==> config.mk <==
export PLATFORM = asap7
export DESIGN_NAME = order_dispenser
export DESIGN_NICKNAME = d
export VERILOG_FILES = /design/src/rtl/order_dispenser_pkg.sv /design/src/rtl/order_dispenser_timer.sv /design/src/rtl/order_dispenser.sv
export SDC_FILE = /design/constraint.sdc
export NUM_CORES = 1
export LEC_CHECK = 0
export ABC_AREA = 0
export ABC_CLOCK_PERIOD_IN_PS = 635
export BUFFER_PORTS_ARGS = -buffer_cell BUFx2_ASAP7_75t_R
export CORE_MARGIN = 2
export CORE_UTILIZATION = 62
export CORNER = TC
export CTS_BUF_LIST = BUFx4_ASAP7_75t_R
export DETAILED_ROUTE_END_ITERATION = 7
export PLACE_DENSITY = 0.91
export SLEW_MARGIN = 30
export SYNTH_ARGS = -nofsm -noshare
export SYNTH_HDL_FRONTEND = slang
export SYNTH_HIERARCHICAL = 1
export SYNTH_MINIMUM_KEEP_SIZE = 0
export SYNTH_SLANG_ARGS = --single-unit
==> constraint.sdc <==
# times in ps, capacitances in fF
create_clock -name clk -period 635 [get_ports clk]
set_clock_uncertainty 5 [all_clocks]
set_input_delay 127 -clock clk [delete_from_list [all_inputs] [get_ports clk]]
set_output_delay 127 -clock clk [all_outputs]
set_load 5 [all_outputs]
==> src/rtl/order_dispenser_pkg.sv <==
// Shared definitions for the order dispenser: FSM states, menu category
// bit positions, default dispense durations and a one-hot test helper.
package order_dispenser_pkg;

  typedef enum logic [1:0] {
    IDLE = 2'd0,
    RUN  = 2'd1,
    FIN  = 2'd2
  } state_e;

  localparam int unsigned DISH  = 2;
  localparam int unsigned SIDE  = 1;
  localparam int unsigned DRINK = 0;

  localparam int unsigned DEF_DISH_T  = 6;
  localparam int unsigned DEF_SIDE_T  = 4;
  localparam int unsigned DEF_DRINK_T = 3;

  function automatic logic onehot3(input logic [2:0] v);
    return (v != 3'b000) && ((v & (v - 3'd1)) == 3'b000);
  endfunction

endpackage

==> src/rtl/order_dispenser_timer.sv <==
// Loadable down-counter for dispense duration; saturates at zero.
module dispense_timer #(
  parameter int unsigned CW = 8
) (
  input  logic          clk_i,
  input  logic          rst_i,
  input  logic          load_i,
  input  logic          dec_i,
  input  logic [CW-1:0] load_val_i,
  output logic          zero_o
);

  logic [CW-1:0] cnt_q, cnt_d;

  always_comb begin
    cnt_d = cnt_q;
    if (load_i) begin
      cnt_d = load_val_i;
    end else if (dec_i && (cnt_q != '0)) begin
      cnt_d = cnt_q - 1'b1;
    end
  end

  always_ff @(posedge clk_i) begin
    if (rst_i) begin
      cnt_q <= '0;
    end else begin
      cnt_q <= cnt_d;
    end
  end

  assign zero_o = (cnt_q == '0);

endmodule

==> src/rtl/order_dispenser.sv <==
// Consumes one confirmed order, strobes the dispensed item for a
// category-dependent number of cycles and counts completed dispenses.
module order_dispenser
  import order_dispenser_pkg::*;
#(
  parameter int unsigned DISH_T  = DEF_DISH_T,
  parameter int unsigned SIDE_T  = DEF_SIDE_T,
  parameter int unsigned DRINK_T = DEF_DRINK_T,
  parameter int unsigned CW      = 8
) (
  input  logic       clk,
  input  logic       reset,
  input  logic       order_valid,
  output logic       order_ready,
  input  logic [2:0] menu,
  input  logic [2:0] item,
  input  logic       abort,
  output logic [2:0] disp,
  output logic       active,
  output logic       done,
  output logic       err,
  output logic       aborted,
  output logic [7:0] served_cnt
);

  state_e        state_q, state_d;
  logic [2:0]    item_q, item_d;
  logic          err_q, err_d;
  logic          aborted_q, aborted_d;
  logic [7:0]    served_q, served_d;
  logic          tmr_load, tmr_dec, tmr_zero;
  logic [CW-1:0] dur_m1;

  // Timer is loaded with T-1 so RUN lasts exactly T cycles (values T-1..0).
  always_comb begin
    dur_m1 = CW'(DRINK_T - 1);
    if (menu[DISH]) begin
      dur_m1 = CW'(DISH_T - 1);
    end else if (menu[SIDE]) begin
      dur_m1 = CW'(SIDE_T - 1);
    end
  end

  dispense_timer #(
    .CW(CW)
  ) u_timer (
    .clk_i      (clk),
    .rst_i      (reset),
    .load_i     (tmr_load),
    .dec_i      (tmr_dec),
    .load_val_i (dur_m1),
    .zero_o     (tmr_zero)
  );

  always_comb begin
    state_d   = state_q;
    item_d    = item_q;
    err_d     = 1'b0;
    aborted_d = 1'b0;
    served_d  = served_q;
    tmr_load  = 1'b0;
    tmr_dec   = 1'b0;
    unique case (state_q)
      IDLE: begin
        if (order_valid) begin
          if (onehot3(menu) && onehot3(item)) begin
            item_d   = item;
            tmr_load = 1'b1;
            state_d  = RUN;
          end else begin
            err_d = 1'b1;
          end
        end
      end
      RUN: begin
        // Abort takes priority even on the final cycle, so no FIN follows.
        if (abort) begin
          aborted_d = 1'b1;
          state_d   = IDLE;
        end else if (tmr_zero) begin
          state_d = FIN;
        end else begin
          tmr_dec = 1'b1;
        end
      end
      FIN: begin
        served_d = served_q + 8'd1;
        state_d  = IDLE;
      end
      default: state_d = IDLE;
    endcase
  end

  always_ff @(posedge clk) begin
    if (reset) begin
      state_q   <= IDLE;
      item_q    <= '0;
      err_q     <= 1'b0;
      aborted_q <= 1'b0;
      served_q  <= '0;
    end else begin
      state_q   <= state_d;
      item_q    <= item_d;
      err_q     <= err_d;
      aborted_q <= aborted_d;
      served_q  <= served_d;
    end
  end

  assign order_ready = (state_q == IDLE);
  assign active      = (state_q == RUN);
  assign done        = (state_q == FIN);
  assign disp        = (state_q == RUN) ? item_q : '0;
  assign err         = err_q;
  assign aborted     = aborted_q;
  assign served_cnt  = served_q;

endmodule
==> results.sh <==
export IMPL_status="complete, no violations"
export IMPL_drive_gt1_share_pct=35.71
export IMPL_pin_count=26
export IMPL_rsz0062_at_grt="false"
export IMPL_yosysTopAreaCellShare_pct=34.80
export IMPL_layout_min_cycle_time_ps=417.1
export IMPL_root_buffer="BUFx4"
export IMPL_hold_worst_slack_ps=67.94
export IMPL_synth_area_leaders="DFFHQNx1, INVx1, AND3x1, OA211x2, AND4x2"
export IMPL_clkPwrFrac_pct=27.5
export IMPL_vias=1480
export IMPL_p_leak_uw=0.02021
export IMPL_hold_class="reg -> reg"
export IMPL_ctsResizeCount=0
export IMPL_synth_seq_cells=23
export IMPL_synth_area_um2=19.28
export IMPL_hold_viol=0
export IMPL_num_rows=20
export IMPL_drt_pass1_iterations=2
export IMPL_synth_avg_cell_area_um2=0.1252
export IMPL_hold_depth=2
export IMPL_final_cell_mix="INVx1, BUFx2, DFFHQNx1"
export IMPL_area_growth_pct=15.43
export IMPL_cts_hold_buf=0
export IMPL_required_ps=671
export IMPL_antenna_left=0
export IMPL_yosys_area_top_type="DFFHQNx1"
export IMPL_diodes=0
export IMPL_fillerInstances=153
export IMPL_viasPerCell=6.667
export IMPL_switching_power_uw=24.17
export IMPL_hpwl_um=300
export IMPL_clock_path_buffers=2
export IMPL_dp_cells=218
export IMPL_wl_per_cell_um=1.685
export IMPL_fin_nets=193
export IMPL_swShare_pct=27.28
export IMPL_r2r_cells=7
export IMPL_period_share_pct=65.68
export IMPL_yosys_warnings=33
export IMPL_drtIter0Drc=49
export IMPL_cp_arrival_ps=453
export IMPL_grt_max_degree=15
export IMPL_gp_congestion=0.5122
export IMPL_max_freq_mhz=2398
export IMPL_setup_viol=0
export IMPL_cts_sinks=23
export IMPL_dieArea_um2=91.68
export IMPL_die_w_um=9.575
export IMPL_final_max_slew_violation_count=0
export IMPL_power_uw=88.59
export IMPL_maxCapViolCount=0
export IMPL_powerDensity_nw_per_um2=3982
export IMPL_stdcell_area_um2=22.25
export IMPL_worst_pin_slew_ps=109.9
export IMPL_p_int_uw=64.40
export IMPL_cp_start_kind="input port"
export IMPL_async_flop_share_pct=0
export IMPL_criticalPathCategory="in -> reg"
export IMPL_final_common_cell="INVx1"
export IMPL_port_buffers=25
export IMPL_grt_pass1_wl_um=604
export IMPL_synth_cell_types=35
export IMPL_cts_buffers=3
export IMPL_peakVddDrop_uv=2765
export IMPL_seqPwrFrac_pct=51.9
export IMPL_cp_max_fo=13
export IMPL_post_cts_repair_setup_buffers=0
export IMPL_start_util_pct=64.81
export IMPL_critPathCaptureType="register"
export IMPL_final_setup_tns_ps=0
export IMPL_h_tree_depth=1
export IMPL_power_frac_comb_pct=20.6
export IMPL_grt_remaining_overflow=0
export IMPL_routed_wl_um=374
export IMPL_instances_no_fill=222
export IMPL_clkLatencyLatePin_ps=54
export IMPL_die_h_um=9.575
export IMPL_placed_area_um2=21.84
export IMPL_seq_area_frac_synth_pct=34.80
export IMPL_clk_pin_slew_ps=25
export IMPL_grtUsageTotal_pct=5.086
export IMPL_syn_inst=154
export IMPL_slew_headroom_pct=65.65
export IMPL_coreArea_um2=29.74
export IMPL_ys_flop_type="DFFHQNx1"
export IMPL_drc=0
export IMPL_cts_tree="done"
export IMPL_grt_pass1_vias=1331
==> cell families (layout without fill, tap and decap cells) <==
kind of cell / after synthesis / after routing / synth area share, %
AOI/OAI and AO/OA: 38 / 38 / 23.00
DFF: 23 / 23 / 34.80
and+or+nand+nor: 55 / 55 / 29.65
buffers and inverters: 34 / 58 / 9.758
xor gates and xnor gates: 3 / 3 / 2.572
other: 1 / 5 / 0.2269
==> layout make-up <==
cell class / count / area, µm² / share of cell area [%]
Inverter: 29 / 1.283 / 5.767
Sequential cell: 23 / 6.707 / 30.14
Multi-Input combinational cell: 96 / 10.64 / 47.84
Clock buffer: 4 / 0.4082 / 1.835
Tie cell: 5 / 0.2187 / 0.9830
Timing Repair Buffer: 25 / 1.823 / 8.191
Tap cell: 40 / 1.166 / 5.242
==> layer usage <==
metal / global-route usage [%] / vias to the layer above / routed length [µm]
M1: - / 587 / -
M2: 11.08 / 786 / 147
M3: 9.745 / 93 / 177
M4: 2.583 / 14 / 42
M5: 1.377 / 0 / 7
M6: 0 / 0 / 0
M7: 0 / - / 0
==> per-stage QoR <==
step,setup WS [ps],utilization [%]
3_3_place_gp,169.0,73.43
2_1_floorplan,260.9,-
6_report,217.9,74.80
3_5_place_dp,162.0,73.43
4_1_cts,222.9,74.80
5_1_grt,213.1,74.80
==> path summary, 6_finish.rpt <==
check	from	end	slack [ps]
worst max register to register	state_q[1]$_SDFFE_PP0P_	u_timer/cnt_q[3]$_SDFFE_PP0P_	246
worst min-delay path	served_cnt[3]$_SDFFE_PP0P_	served_cnt[3]$_SDFFE_PP0P_	68
worst min register to register	served_cnt[3]$_SDFFE_PP0P_	served_cnt[3]$_SDFFE_PP0P_	68
worst max-delay path	menu[2]	u_timer/cnt_q[6]$_SDFFE_PP0P_	218
==> power groups by stage <==
stage / combinational (µW) / sequential (µW) / clock, µW
final: 18.2 / 46.0 / 24.4
after global routing: 18.9 / 46.0 / 25.9
after CTS: 18.1 / 46.0 / 24.5
after floorplan: 16.3 / 47.6 / 0
after detailed placement: 18.0 / 47.8 / 0
after global placement: 17.8 / 47.7 / 0
==> Yosys cell counts, types with 2 or more instances <==
| cell | n |
|---|---|
| OAI21x1 | 5 |
| OR3x1 | 6 |
| OR4x1 | 3 |
| XNOR2x2 | 2 |
| BUFx6f | 2 |
| INVx1 | 28 |
| OA21x2 | 6 |
| OR5x1 | 2 |
| AOI21x1 | 4 |
| DFFHQNx1 | 23 |
| NAND2x1 | 4 |
| AOI22x1 | 2 |
| AOI211x1 | 3 |
| AND4x2 | 7 |
| AND4x1 | 4 |
| AND3x1 | 12 |
| AO21x1 | 9 |
| NOR3x1 | 2 |
| OA211x2 | 8 |
| AND2x2 | 6 |
| NAND3x1 | 2 |
==> sequential cells by signal, summed over array words and instances (netlist names) <==
name / cells
aborted: 1
err: 1
state_q: 2
served_cnt: 8
u_timer/cnt_q: 8
item_q: 3
==> critical path: stages <==
cell and delay, ps:
BUFx2 23, OR2x6 30, OA211x2 42, NAND2x2 24
INVx1 49, INVx1 67, AND5x1 54, AOI22x1 16
AOI21x1 17
Note: power is estimated with default switching activity, not from simulation.
